### src/rtl/alu_trace_uart.sv
// Capture side of the sm83_alu test harness: queues tagged ALU samples in a FIFO
// and streams each one to the host as three 8N1 bytes.
//
// state   | meaning
// S_IDLE  | line high, waiting for a queued record
// S_START | start bit (tx=0) for the current byte
// S_DATA  | eight data bits, LSB first
// S_STOP  | stop bit (tx=1), then next byte or back to idle
module alu_trace_uart #(
   parameter int CLK_DIV    = 104,
   parameter int DEPTH_LOG2 = 4
) (
   input  logic                  clk,
   input  logic                  reset,
   input  logic                  cap_valid,
   input  logic [6:0]            cap_tag,
   input  logic [7:0]            cap_result,
   input  logic                  cap_carry,
   input  logic                  cap_halfcarry,
   input  logic                  cap_zero,
   output logic                  tx,
   output logic                  busy,
   output logic [DEPTH_LOG2:0]   fifo_level,
   output logic                  overflow,
   output logic [7:0]            drop_count
);

   localparam int                DEPTH      = 1 << DEPTH_LOG2;
   localparam logic [15:0]       DIV_M1     = 16'(CLK_DIV - 1);
   localparam logic [DEPTH_LOG2:0] FULL_LEVEL = (DEPTH_LOG2 + 1)'(DEPTH);

   typedef enum logic [1:0] {S_IDLE, S_START, S_DATA, S_STOP} state_t;

   function automatic logic [7:0] rec_byte(input logic [17:0] rec, input logic [1:0] idx);
      case (idx)
         2'd0:    return {1'b1, rec[17:11]};
         2'd1:    return rec[10:3];
         default: return {5'b00000, rec[2:0]};
      endcase
   endfunction

   logic [17:0]           mem_q [DEPTH];
   logic [DEPTH_LOG2-1:0] wr_ptr_q, wr_ptr_d, rd_ptr_q, rd_ptr_d;
   logic [DEPTH_LOG2:0]   level_q, level_d;
   logic                  overflow_q, overflow_d;
   logic [7:0]            drop_q, drop_d;
   state_t                state_q, state_d;
   logic [15:0]           cnt_q, cnt_d;
   logic [2:0]            bit_q, bit_d;
   logic [1:0]            byte_q, byte_d;
   logic [7:0]            shift_q, shift_d;
   logic [17:0]           rec_q, rec_d;
   logic                  tx_q, tx_d;
   logic                  full, push, drop, pop;

   // Fullness is judged on the pre-edge level, so a same-cycle pop never frees a slot.
   assign full = (level_q == FULL_LEVEL);
   assign push = cap_valid && !full;
   assign drop = cap_valid && full;
   assign pop  = (state_q == S_IDLE) && (level_q != '0);

   always_comb begin
      wr_ptr_d   = wr_ptr_q;
      rd_ptr_d   = rd_ptr_q;
      level_d    = level_q;
      overflow_d = overflow_q;
      drop_d     = drop_q;
      if (push) wr_ptr_d = wr_ptr_q + DEPTH_LOG2'(1);
      if (pop)  rd_ptr_d = rd_ptr_q + DEPTH_LOG2'(1);
      case ({push, pop})
         2'b10:   level_d = level_q + (DEPTH_LOG2 + 1)'(1);
         2'b01:   level_d = level_q - (DEPTH_LOG2 + 1)'(1);
         default: level_d = level_q;
      endcase
      if (drop) begin
         overflow_d = 1'b1;
         if (drop_q != 8'hFF) drop_d = drop_q + 8'd1;
      end
   end

   always_comb begin
      state_d = state_q;
      cnt_d   = cnt_q;
      bit_d   = bit_q;
      byte_d  = byte_q;
      shift_d = shift_q;
      rec_d   = rec_q;
      tx_d    = tx_q;
      case (state_q)
         S_IDLE: begin
            tx_d = 1'b1;
            if (pop) begin
               state_d = S_START;
               cnt_d   = DIV_M1;
               byte_d  = 2'd0;
               rec_d   = mem_q[rd_ptr_q];
               shift_d = rec_byte(mem_q[rd_ptr_q], 2'd0);
               tx_d    = 1'b0;
            end
         end
         S_START: begin
            if (cnt_q == '0) begin
               state_d = S_DATA;
               cnt_d   = DIV_M1;
               bit_d   = 3'd0;
               tx_d    = shift_q[0];
            end else begin
               cnt_d = cnt_q - 16'd1;
            end
         end
         S_DATA: begin
            if (cnt_q == '0) begin
               cnt_d = DIV_M1;
               if (bit_q == 3'd7) begin
                  state_d = S_STOP;
                  tx_d    = 1'b1;
               end else begin
                  bit_d   = bit_q + 3'd1;
                  shift_d = shift_q >> 1;
                  tx_d    = shift_q[1];
               end
            end else begin
               cnt_d = cnt_q - 16'd1;
            end
         end
         S_STOP: begin
            if (cnt_q == '0) begin
               if (byte_q != 2'd2) begin
                  state_d = S_START;
                  cnt_d   = DIV_M1;
                  byte_d  = byte_q + 2'd1;
                  shift_d = rec_byte(rec_q, byte_q + 2'd1);
                  tx_d    = 1'b0;
               end else begin
                  state_d = S_IDLE;
               end
            end else begin
               cnt_d = cnt_q - 16'd1;
            end
         end
         default: begin
            state_d = S_IDLE;
            tx_d    = 1'b1;
         end
      endcase
   end

   always_ff @(posedge clk) begin
      if (push) mem_q[wr_ptr_q] <= {cap_tag, cap_result, cap_carry, cap_halfcarry, cap_zero};
   end

   always_ff @(posedge clk) begin
      if (reset) begin
         wr_ptr_q   <= '0;
         rd_ptr_q   <= '0;
         level_q    <= '0;
         overflow_q <= 1'b0;
         drop_q     <= 8'd0;
         state_q    <= S_IDLE;
         cnt_q      <= 16'd0;
         bit_q      <= 3'd0;
         byte_q     <= 2'd0;
         shift_q    <= 8'd0;
         rec_q      <= 18'd0;
         tx_q       <= 1'b1;
      end else begin
         wr_ptr_q   <= wr_ptr_d;
         rd_ptr_q   <= rd_ptr_d;
         level_q    <= level_d;
         overflow_q <= overflow_d;
         drop_q     <= drop_d;
         state_q    <= state_d;
         cnt_q      <= cnt_d;
         bit_q      <= bit_d;
         byte_q     <= byte_d;
         shift_q    <= shift_d;
         rec_q      <= rec_d;
         tx_q       <= tx_d;
      end
   end

   assign tx         = tx_q;
   assign busy       = (state_q != S_IDLE);
   assign fifo_level = level_q;
   assign overflow   = overflow_q;
   assign drop_count = drop_q;

endmodule

### config.mk
export PLATFORM = ihp-sg13g2
export DESIGN_NAME = alu_trace_uart
export DESIGN_NICKNAME = d
export VERILOG_FILES = /design/src/rtl/alu_trace_uart.sv
export SDC_FILE = /design/constraint.sdc
export NUM_CORES = 1
export LEC_CHECK = 0
export ABC_AREA = 0
export BUFFER_PORTS_ARGS = -buffer_cell sg13g2_buf_2
export CAP_MARGIN = 0
export CORE_MARGIN = 20
export CORE_UTILIZATION = 45
export CTS_BUF_LIST = sg13g2_buf_4
export DETAILED_ROUTE_END_ITERATION = 7
export PLACE_DENSITY = 0.64
export SLEW_MARGIN = 40
export SYNTH_ARGS = -nofsm -noshare
export SYNTH_HDL_FRONTEND = slang
export SYNTH_SLANG_ARGS = --single-unit
### constraint.sdc
create_clock -name clk -period 2.05 [get_ports clk]
set_input_delay 0.41 -clock clk [delete_from_list [all_inputs] [get_ports clk]]
set_output_delay 0.41 -clock clk [all_outputs]
set_load 0.02 [all_outputs]
# == Yosys cells after proc, flatten, opt, wreduce, memory -nomap -nowiden ==
# Memory sizes are Yosys's and may differ from the RTL's. A register that Yosys moved wholly into a read port is not among the register bits.
# Index checks and enable logic that the tools add are counted.
# op_classes
n_eq_ne,18
n_reduce_logical,22
mux,39
add_sub_neg,8
# ops
op,count
16-bit two-way mux,4
16-bit case mux with 3 select lines,1
8-bit two-way mux,5
8-bit case mux with 3 select lines,1
16-bit logical NOT,1
2-bit two-way mux,8
2-bit inequality test (second input constant),8
8-bit case mux with 2 select lines,1
16-bit by 1-bit subtractor with 16-bit output (second input constant),1
4-bit AND reduction,3
5-bit case mux with 2 select lines,1
1-bit two-way mux,9
3-bit two-way mux,3
4-bit by 1-bit adder with 4-bit output (second input constant),2
8-bit by 1-bit adder with 8-bit output (second input constant),1
4-bit two-way mux,2
8-bit inequality test (second input constant),1
2-bit case mux with 4 select lines,1
2-bit nonzero test,4
2-bit by 1-bit == test with 1-bit output (second input constant),3
2-bit == test (second input constant),3
3-bit case mux with 2 select lines,1
2-bit AND reduction,3
6-bit AND reduction,1
other kinds (16),19
# totals
reg_bits,72
mem_bits_rw,288
mem_count,1
# mem_list
memory,words,width,rd,rd_clocked_by_memory_dff,write_ports,line_no,source
mem_q,16,18,1,1,1,42,logic [17:0] mem_q [DEPTH];

# == Logic depth before layout (Yosys ltp) ==
# Gate-level depths: netlist of the first run.
# depth
ltp_word,6
mapped_depth,11
depth_no_buf,7

# == Worst setup path before layout of the first run ==
# Ideal clock, no wire load.
# synth_timing
kind,reg-to-reg
start,"register level_q[0], in the netlist fifo_level[0]"
end,memory mem_q[7][10]
path_stages_with_launch,11
slack_ns,0.576
t_arrival_ns,1.352
setup_ns,0.122
cell_sequence,dfrbpq_1 -> buf_4 -> nor4_2 -> a21oi_2 -> and2_1 -> buf_4 -> nand3_1 -> nor2_1 -> buf_4 -> buf_4 -> mux2_1
# synth_between
elab_chain_len,5
# synth_lines
item,line_no,source
from (decl),44,"logic [DEPTH_LOG2:0] level_q, level_d;"
from (signal assigned),169,level_q <= level_d;
5-bit == test,57,assign full = (level_q == FULL_LEVEL);
1-bit logical NOT,58,assign push = cap_valid && !full;
1-bit logical AND,58,
1-bit two-way mux,149,"if (push) mem_q[wr_ptr_q] <= {cap_tag, cap_result, cap_carry, cap_halfcarry, cap_zero};"
1-bit two-way mux (implied by the code),149,
to (decl),42,
# Every way passes these cells.

# == Final worst setup path of the first run ==
# layout_timing
start,"register level_q[0], in the netlist fifo_level[0]"
end,memory mem_q[1][15]
# Same word-level chain as after synthesis.

==> impl_metrics.json, run 1 <==
{
  "grt_use_total": 0.07635,
  "drv_fanout": 1,
  "die_x_um": 304.1,
  "synth_comb_area_leader": "multiplexers",
  "hp-class": "in -> reg",
  "via_per_inst": 5.786,
  "yosys_warnings": 1,
  "r2r-end": "mem_q[1][15]",
  "nWellTaps": 0,
  "cp_cell_sequence": "nor4_2, a21oi_2, and2_1, nor2b_1, nand2_1, buf_1, mux2_1",
  "final_cell_mix": "dfrbpq_1, tiehi, mux2_1, buf_1, buf_4",
  "portBuffers": 36,
  "grt_setup_unrepaired": "false",
  "start_kind": "register",
  "clock_path_buffers": 3,
  "slew_violations": 0,
  "wl_per_cell_um": 29.66,
  "place.gp.congestion": 0.4783,
  "drc_errors": 0,
  "tightest_slew_ns": 0.4646,
  "die-area_mm2": 0.09248,
  "clk_pin_slew_ns": 0.04,
  "root_buffer": "buf_4",
  "cts_setup_buffers": 0,
  "max-vdd-ir-drop_uv": 7243,
  "cp.arrival_ns": 2.08,
  "drt_iter0_drc": 391,
  "reg2reg_slack_ns": 0.29,
  "finalHoldViolCount": 0,
  "grt_pass1_vias": 11450,
  "fillers": 3584,
  "synthCells": 1248,
  "slowest_stage": "nor4_2",
  "syn_area_per_cell_um2": 25.15,
  "synth_flop_cell": "dfrbpq_1",
  "fin_skew_ns": 0.02328,
  "worstHoldStart": "reset",
  "grt_max_degree": 17,
  "h-tree-depth": 4,
  "first_pass_iters": 4,
  "drive_gt1_frac": 0.1046,
  "cts_buffers": 84,
  "endpoint_kind": "register",
  "max_stage_delay_ns": 0.27,
  "whs_ns": 0.1360,
  "cellPowerDensity_mw_per_mm2": 504.3,
  "clk_latency_ns": 0.46,
  "ys_ff_latch": 364,
  "synth_compound_gate_area_share": 0.03473,
  "grt_overflow": 0,
  "drv_cap": 0,
  "routed_wl_um": 53860,
  "hpwl_um": 39570,
  "violations": "max-fanout violations",
  "reg2reg_from": "fifo_level[0]",
  "ctsResizeCount": 0,
  "setup_viol": 0,
  "critPathMaxFanout": 7,
  "cp-startpoint": "fifo_level[0]",
  "slew_headroom": 0.8147,
  "vias": 10510,
  "area_growth_pct": 14.59,
  "finalNetCount": 1793,
  "power_leakage_nw": 2250,
  "synth_seq_area_share": 0.5681,
  "initial_core_util": 0.4567,
  "holdBufCountCts": 0,
  "cp.required_ns": 2.38,
  "r2r_cells": 7,
  "period_needed_ns": 1.755,
  "pin_count": 37,
  "cts_tree": "done",
  "ys_types": 35,
  "status": "complete, but fails checks",
  "finalSetupTns_ns": 0,
  "crit_end": "mem_q[1][15]",
  "antenna_cells": 0,
  "clkSinkCount": 364,
  "core.rowCount": 69,
  "die_h_um": 304.1,
  "synthXorXnorAreaFrac": 0.008787,
  "antenna_found_initial": 0,
  "synth-simple-area-share": 0.05867,
  "syn_area_mm2": 0.03139,
  "min_period_over_period": 0.8562,
  "max_freq_mhz": 569.7,
  "worstSetupPathType": "reg -> reg",
  "core-area_mm2": 0.06873,
  "grt_pass1_wl_um": 82480,
  "drtAntennaViolNets": 0,
  "synth.area.mux_share": 0.2808
}
## state kept, by name (all words and copies together), names as in the netlist, named ones only
name and count:
bit_q 3, byte_q 2, cnt_q 16, drop_count 8, fifo_level 5, mem_q 288
overflow 1, rd_ptr_q 4, rec_q 18, shift_q 8, state_q 2, tx 1
wr_ptr_q 4
## critical path, delay by kind of cell, from the launching register on
family / cells / cell delay, ns
mux: 1 / 0.22
flops: 1 / 0.25
simple gates: 4 / 0.69
compound gates: 1 / 0.22
buf+inv: 1 / 0.27
## report_power, final
part,internal (mW),switching (mW)
Clock,1.79,1.80
Sequential,10.9,0.401
Combinational,1.58,1.69
## final cells by class
cell class,count,area [um2],share of cell area
Clock buffer,97,1408,0.03915
Tie cell,364,2642,0.07345
Inverter,23,125.2,0.003481
Multi-Input combinational cell,733,12020,0.3342
Clock inverter,33,199.6,0.005549
Timing Repair Buffer,202,1740,0.04838
Sequential cell,364,17830,0.4958
## synth_stat cells, types with 2 or more instances
cell / count / area, um2
and2_1: 12 / 108.9
buf_2: 15 / 136.1
a221oi_1: 12 / 174.2
buf_1: 73 / 529.8
nor3_1: 15 / 136.1
mux2_1: 303 / 5498
nor2b_1: 11 / 99.79
nor4_2: 4 / 87.09
nor2_1: 60 / 435.5
inv_1: 23 / 125.2
a22oi_1: 8 / 86.79
mux4_1: 87 / 3315
buf_8: 12 / 283.0
a21o_1: 4 / 50.80
nor3_2: 2 / 32.66
dfrbpq_1: 364 / 17830
xor2_1: 11 / 159.7
xnor2_1: 8 / 116.1
nand2b_1: 7 / 63.50
and3_1: 3 / 38.10
buf_16: 2 / 90.72
a21oi_2: 3 / 43.55
nand3_1: 18 / 163.3
nand2_1: 65 / 471.7
nand4_1: 6 / 65.32
or2_1: 3 / 27.22
a21oi_1: 59 / 535.2
nor4_1: 5 / 54.43
buf_4: 25 / 362.9
o21ai_1: 22 / 199.6
nand2_2: 2 / 21.77
## stage by stage
| step | setup slack (ns) | cell area [um2] | power, mW | utilization | instances |
|---|---|---|---|---|---|
| finish | 0.2947 | 35970 | 18.14 | 0.5233 | 1816 |
| detailed placement | 0.1760 | 34360 | 14.68 | 0.4999 | 1686 |
| global placement | 0.1773 | 34360 | 14.62 | 0.4999 | 1686 |
| floorplan | 0.5761 | 34020 | 14.03 | - | 1611 |
| global route | 0.09846 | 35970 | 18.85 | 0.5233 | 1816 |
| CTS | 0.2713 | 35970 | 18.21 | 0.5233 | 1816 |
## metal layers
metal / global-route usage / routed length (um)
Metal2: 0.1830 / 28640
Metal3: 0.1278 / 24690
Metal4: 0 / 523
Metal5: 0 / 0
## kinds of logic after synthesis
kind of cell           after synthesis
AND/OR/NAND/NOR                    216
other                                1
flip-flops                         364
multiplexers                       390
XOR/XNOR                            19
buffers and inverters              150
AO/OA/AOI/OAI                      108
## worst min path at each step
stage	to	slack, ns	cells after the start
global placement	overflow	0.28	2
CTS	state_q[0]	0.11	2
finish	state_q[0]	0.14	2
floorplan	rec_q[12]	0.28	2
global route	mem_q[4][16]	0.08	2
detailed placement	overflow	0.28	2
Note: power is estimated with default switching activity, not from simulation.
==> inputs of run 2 (changes only) <==
Settings changed: CORE_UTILIZATION 45 to 65, PLACE_DENSITY 0.64 to 0.87.
==> impl_metrics.json, run 2 (synthesis gave the netlist of run 1 again) <==
{
  "start_kind": "register",
  "finalSetupTns_ns": 0,
  "core-area_mm2": 0.04726,
  "grt_pass1_wl_um": 81010,
  "antenna_found_initial": 0,
  "cp_cell_sequence": "nor4_1, nand3_1, nor4_2, or2_1, buf_1, o21ai_1, a21oi_1",
  "hpwl_um": 39460,
  "vias": 10740,
  "p_int_mw": 13.93,
  "critPathMaxFanout": 8,
  "status": "complete, but fails checks",
  "cellPowerDensity_mw_per_mm2": 499.2,
  "hp-class": "in -> reg",
  "clk_latency_ns": 0.44,
  "holdBufCountCts": 0,
  "slew_violations": 0,
  "root_buffer": "buf_4",
  "clkSinkCount": 364,
  "cts_setup_buffers": 0,
  "drv_fanout": 1,
  "area_growth_pct": 13.32,
  "fillers": 1757,
  "period_needed_ns": 1.743,
  "finalNetCount": 1777,
  "place.gp.congestion": 0.4801,
  "min_period_over_period": 0.8504,
  "power_leakage_nw": 961.2,
  "dpl_cell_area_mm2": 0.03419,
  "slew_headroom": 0.8365,
  "reg2reg_from": "cnt_q[10]",
  "clock_path_buffers": 3,
  "setup_viol": 0,
  "violations": "max-fanout violations",
  "grt_setup_unrepaired": "false",
  "die_h_um": 259.7,
  "pwr-share-comb": 0.183,
  "cts_tree": "done",
  "die-area_mm2": 0.06747,
  "wl_per_cell_um": 29.27,
  "pin_count": 37,
  "initial_core_util": 0.6641,
  "p_seq_frac": 0.636,
  "max_stage_delay_ns": 0.32,
  "via_per_inst": 6.002,
  "tightest_slew_ns": 0.4099,
  "r2r_cells": 7,
  "endpoint_kind": "register",
  "ctsResizeCount": 0,
  "grt_pass1_vias": 11280,
  "largest_register_ffs": 288,
  "final_cell_mix": "dfrbpq_1, tiehi, mux2_1, buf_1, mux4_1",
  "r2r-end": "cnt_q[7]",
  "regMostFlops": "mem_q",
  "max_freq_mhz": 573.6,
  "max-vdd-ir-drop_uv": 9925,
  "portBuffers": 36,
  "antenna_cells": 0,
  "swShare": 0.2155,
  "crit_cells": 7,
  "die_x_um": 259.7,
  "p_switching_mw": 3.826,
  "cp.arrival_ns": 2.04,
  "pwr-share-clk": 0.182,
  "slowest_stage": "nand3_1",
  "drt_iter0_drc": 503,
  "drc_errors": 0,
  "drtAntennaViolNets": 0,
  "cp.required_ns": 2.35,
  "drive_gt1_frac": 0.09162,
  "drv_cap": 0,
  "cp-startpoint": "cnt_q[10]",
  "crit_family": "simple AND/OR/NAND/NOR gates",
  "first_pass_iters": 5,
  "nWellTaps": 0,
  "h-tree-depth": 4,
  "core.rowCount": 57,
  "reg_top3": "mem_q x288, rec_q x18, cnt_q x16",
  "routed_wl_um": 52390,
  "stdcell_area_mm2": 0.03557,
  "finalHoldViolCount": 0,
  "grt_overflow": 0,
  "clk_pin_slew_ns": 0.05,
  "cp.buffers_inverters": 1,
  "cts_buffers": 79,
  "fin_skew_ns": 0.01750,
  "grt_use_total": 0.1011,
  "reg2reg_slack_ns": 0.31,
  "power_mw": 17.76,
  "crit_end": "cnt_q[7]",
  "grt_max_degree": 17,
  "worstSetupPathType": "reg -> reg"
}
-- run 2: cell count changes in the layout (fill, tap and decap cells not counted), sizes merged --
cell / previous run / this run
inv: 56 / 57
buf: 299 / 272
-- run 2: worst min-delay path by stage --
stage	cells after the start	end	startpoint
after floorplan	2	rec_q[12]	rec_q[12]
after global placement	2	overflow	overflow
after detailed placement	2	rec_q[17]	rec_q[17]
after CTS	2	cnt_q[13]	reset
after global routing	2	cnt_q[13]	reset
final	2	cnt_q[13]	reset
-- run 2: stage by stage --
step,util,hold WS [ns],instances,setup WS (ns)
after floorplan,-,0.2756,1611,0.5761
after global placement,0.7234,0.2826,1675,0.2707
after detailed placement,0.7234,0.2901,1675,0.2555
after CTS,0.7526,0.1379,1790,0.3130
after global routing,0.7526,0.1189,1790,0.1784
final,0.7526,0.1588,1790,0.3067
-- run 2: cell type report --
cell class	instances	area (um2)	area share
Sequential cell	364	17830	0.5013
Multi-Input combinational cell	733	12020	0.3379
Tie cell	364	2642	0.07427
Timing Repair Buffer	191	1571	0.04417
Clock buffer	81	1176	0.03305
Clock inverter	34	203.2	0.005713
Inverter	23	125.2	0.003520
-- run 2: power by group through the flow --
stage / Clock (mW) / Combinational [mW] / Sequential (mW)
after global placement: 0 / 3.10 / 11.4
after CTS: 3.22 / 3.22 / 11.3
final: 3.23 / 3.25 / 11.3
after detailed placement: 0 / 3.21 / 11.4
after global routing: 3.48 / 3.53 / 11.3
after floorplan: 0 / 2.80 / 11.2
-- run 2: worst register-to-register path: stages, from the launching register on --
cell      delay (ns)
dfrbpq_1        0.21
nor4_1          0.26
nand3_1         0.32
nor4_2          0.24
or2_1           0.18
buf_1           0.20
o21ai_1         0.11
a21oi_1         0.09
-- run 2: routing by layer --
layer / vias up / global-route usage / wire length (um)
Metal1: 5567 / - / -
Metal2: 4920 / 0.2646 / 29040
Metal3: 253 / 0.1513 / 21870
Metal4: 4 / 0.001021 / 1469
Metal5: - / 0 / 10
==> inputs of run 3 (changes only) <==
Settings changed: CORE_UTILIZATION 65 to 63, PLACE_DENSITY 0.87 to 0.85.
Clock period 2.05 ns to 2 ns, I/O delays scaled along.
==> impl_metrics.json, run 3 (synthesis gave the netlist of run 1 again) <==
{
  "largest_register_ffs": 288,
  "core-area_mm2": 0.04883,
  "drc_errors": 0,
  "power_leakage_nw": 1044,
  "finalHoldViolCount": 0,
  "final_cell_mix": "dfrbpq_1, tiehi, mux2_1, buf_1, mux4_1",
  "grt_setup_unrepaired": "false",
  "drv_fanout": 1,
  "slew_violations": 0,
  "r2r-end": "mem_q[10][0]",
  "period_needed_ns": 1.810,
  "cp.buffers_inverters": 1,
  "place_ws_ns": 0.2166,
  "min_path_cells": 2,
  "die_x_um": 263.2,
  "setup_ws_ns": 0.1897,
  "cellPowerDensity_mw_per_mm2": 511.0,
  "cts_setup_buffers": 0,
  "reg_top3": "mem_q x288, rec_q x18, cnt_q x16",
  "cp.required_ns": 2.30,
  "hpwl_um": 39100,
  "seqCellArea_mm2": 0.01783,
  "initial_core_util": 0.6428,
  "cp.arrival_ns": 2.11,
  "worstHoldStart": "reset",
  "reg2reg_slack_ns": 0.19,
  "clock_path_buffers": 3,
  "die-area_mm2": 0.06928,
  "setup_viol": 0,
  "min_period_over_period": 0.9052,
  "fin_cells": 1791,
  "routed_wl_um": 52440,
  "drive_gt1_frac": 0.09380,
  "core.rowCount": 58,
  "worstSetupPathType": "reg -> reg",
  "grt_pass1_vias": 11340,
  "fillers": 1939,
  "slowest_stage": "buf_1",
  "antenna_found_initial": 0,
  "pin_count": 37,
  "die_h_um": 263.2,
  "finalSetupTns_ns": 0,
  "hp-class": "in -> reg",
  "grt_use_total": 0.09968,
  "holdPathEnd": "bit_q[1]",
  "grt_max_degree": 17,
  "wl_per_cell_um": 29.28,
  "area_growth_pct": 13.42,
  "clkSinkCount": 364,
  "violations": "max-fanout violations",
  "place.gp.congestion": 0.4789,
  "status": "complete, but fails checks",
  "grt_overflow": 0,
  "antenna_cells": 0,
  "root_buffer": "buf_4",
  "reg2reg_from": "fifo_level[0]",
  "slew_headroom": 0.8301,
  "critPathMaxFanout": 8,
  "dp_cells": 1683,
  "drt_iter0_drc": 519,
  "clk_latency_ns": 0.44,
  "cts_buffers": 79,
  "r2r_cells": 7,
  "nWellTaps": 0,
  "finalNetCount": 1785,
  "clk_pin_slew_ns": 0.05,
  "stdcell_area_mm2": 0.03560,
  "drv_cap": 0,
  "max-vdd-ir-drop_uv": 16040,
  "h-tree-depth": 4,
  "grt_pass1_wl_um": 80830,
  "fin_skew_ns": 0.02323,
  "holdBufCountCts": 0,
  "tightest_slew_ns": 0.4260,
  "cp_cell_sequence": "nor4_2, a21oi_2, nor2b_1, and2_1, nand2_1, buf_1, mux2_1",
  "cts_tree": "done",
  "dpl_cell_area_mm2": 0.03426,
  "vias": 10710,
  "multi_input_area_mm2": 0.01202,
  "regMostFlops": "mem_q",
  "via_per_inst": 5.979,
  "endpoint_kind": "register",
  "crit_family": "simple AND/OR/NAND/NOR gates",
  "max_stage_delay_ns": 0.37,
  "ctsResizeCount": 0,
  "first_pass_iters": 4,
  "max_freq_mhz": 552.4,
  "start_kind": "register",
  "whs_ns": 0.1658,
  "drtAntennaViolNets": 0,
  "portBuffers": 36
}
[run 3: routing by layer]
layer | vias up | global-route usage | wire length [um]
Metal1 | 5570 | - | -
Metal2 | 4949 | 0.2521 | 28790
Metal3 | 189 | 0.1561 | 22690
Metal4 | 0 | 0.0007530 | 958
Metal5 | - | 0 | 0
[run 3: through the flow]
| stage | util | total power [mW] |
|---|---|---|
| CTS | 0.7291 | 18.17 |
| finish | 0.7291 | 18.19 |
| floorplan | - | 14.39 |
| global placement | 0.7017 | 14.90 |
| detailed placement | 0.7017 | 15.02 |
| global route | 0.7291 | 18.85 |
[run 3: layout make-up]
class / instances / share of cell area
tie cells: 364 / 0.07421
repair buffers: 199 / 0.04618
clock buffers: 81 / 0.03303
flip-flops and latches: 364 / 0.5009
clock inverters: 27 / 0.004536
inverters: 23 / 0.003517
multi-input cells: 733 / 0.3376
[run 3: how the worst max path moves through the flow]
stage	startpoint	endpoint	slack, ns	depth (start not counted)
after floorplan	fifo_level[0]	mem_q[7][10]	0.53	10
after global placement	cap_valid	mem_q[6][3]	0.29	8
after detailed placement	cap_valid	mem_q[6][6]	0.22	8
after CTS	fifo_level[0]	mem_q[10][0]	0.24	7
after global routing	fifo_level[0]	mem_q[10][0]	0.13	7
final	fifo_level[0]	mem_q[10][0]	0.19	7
[run 3: where the power goes]
group / internal [mW] / switching (mW)
Sequential: 11.1 / 0.416
Combinational: 1.62 / 1.76
Clock: 1.53 / 1.73
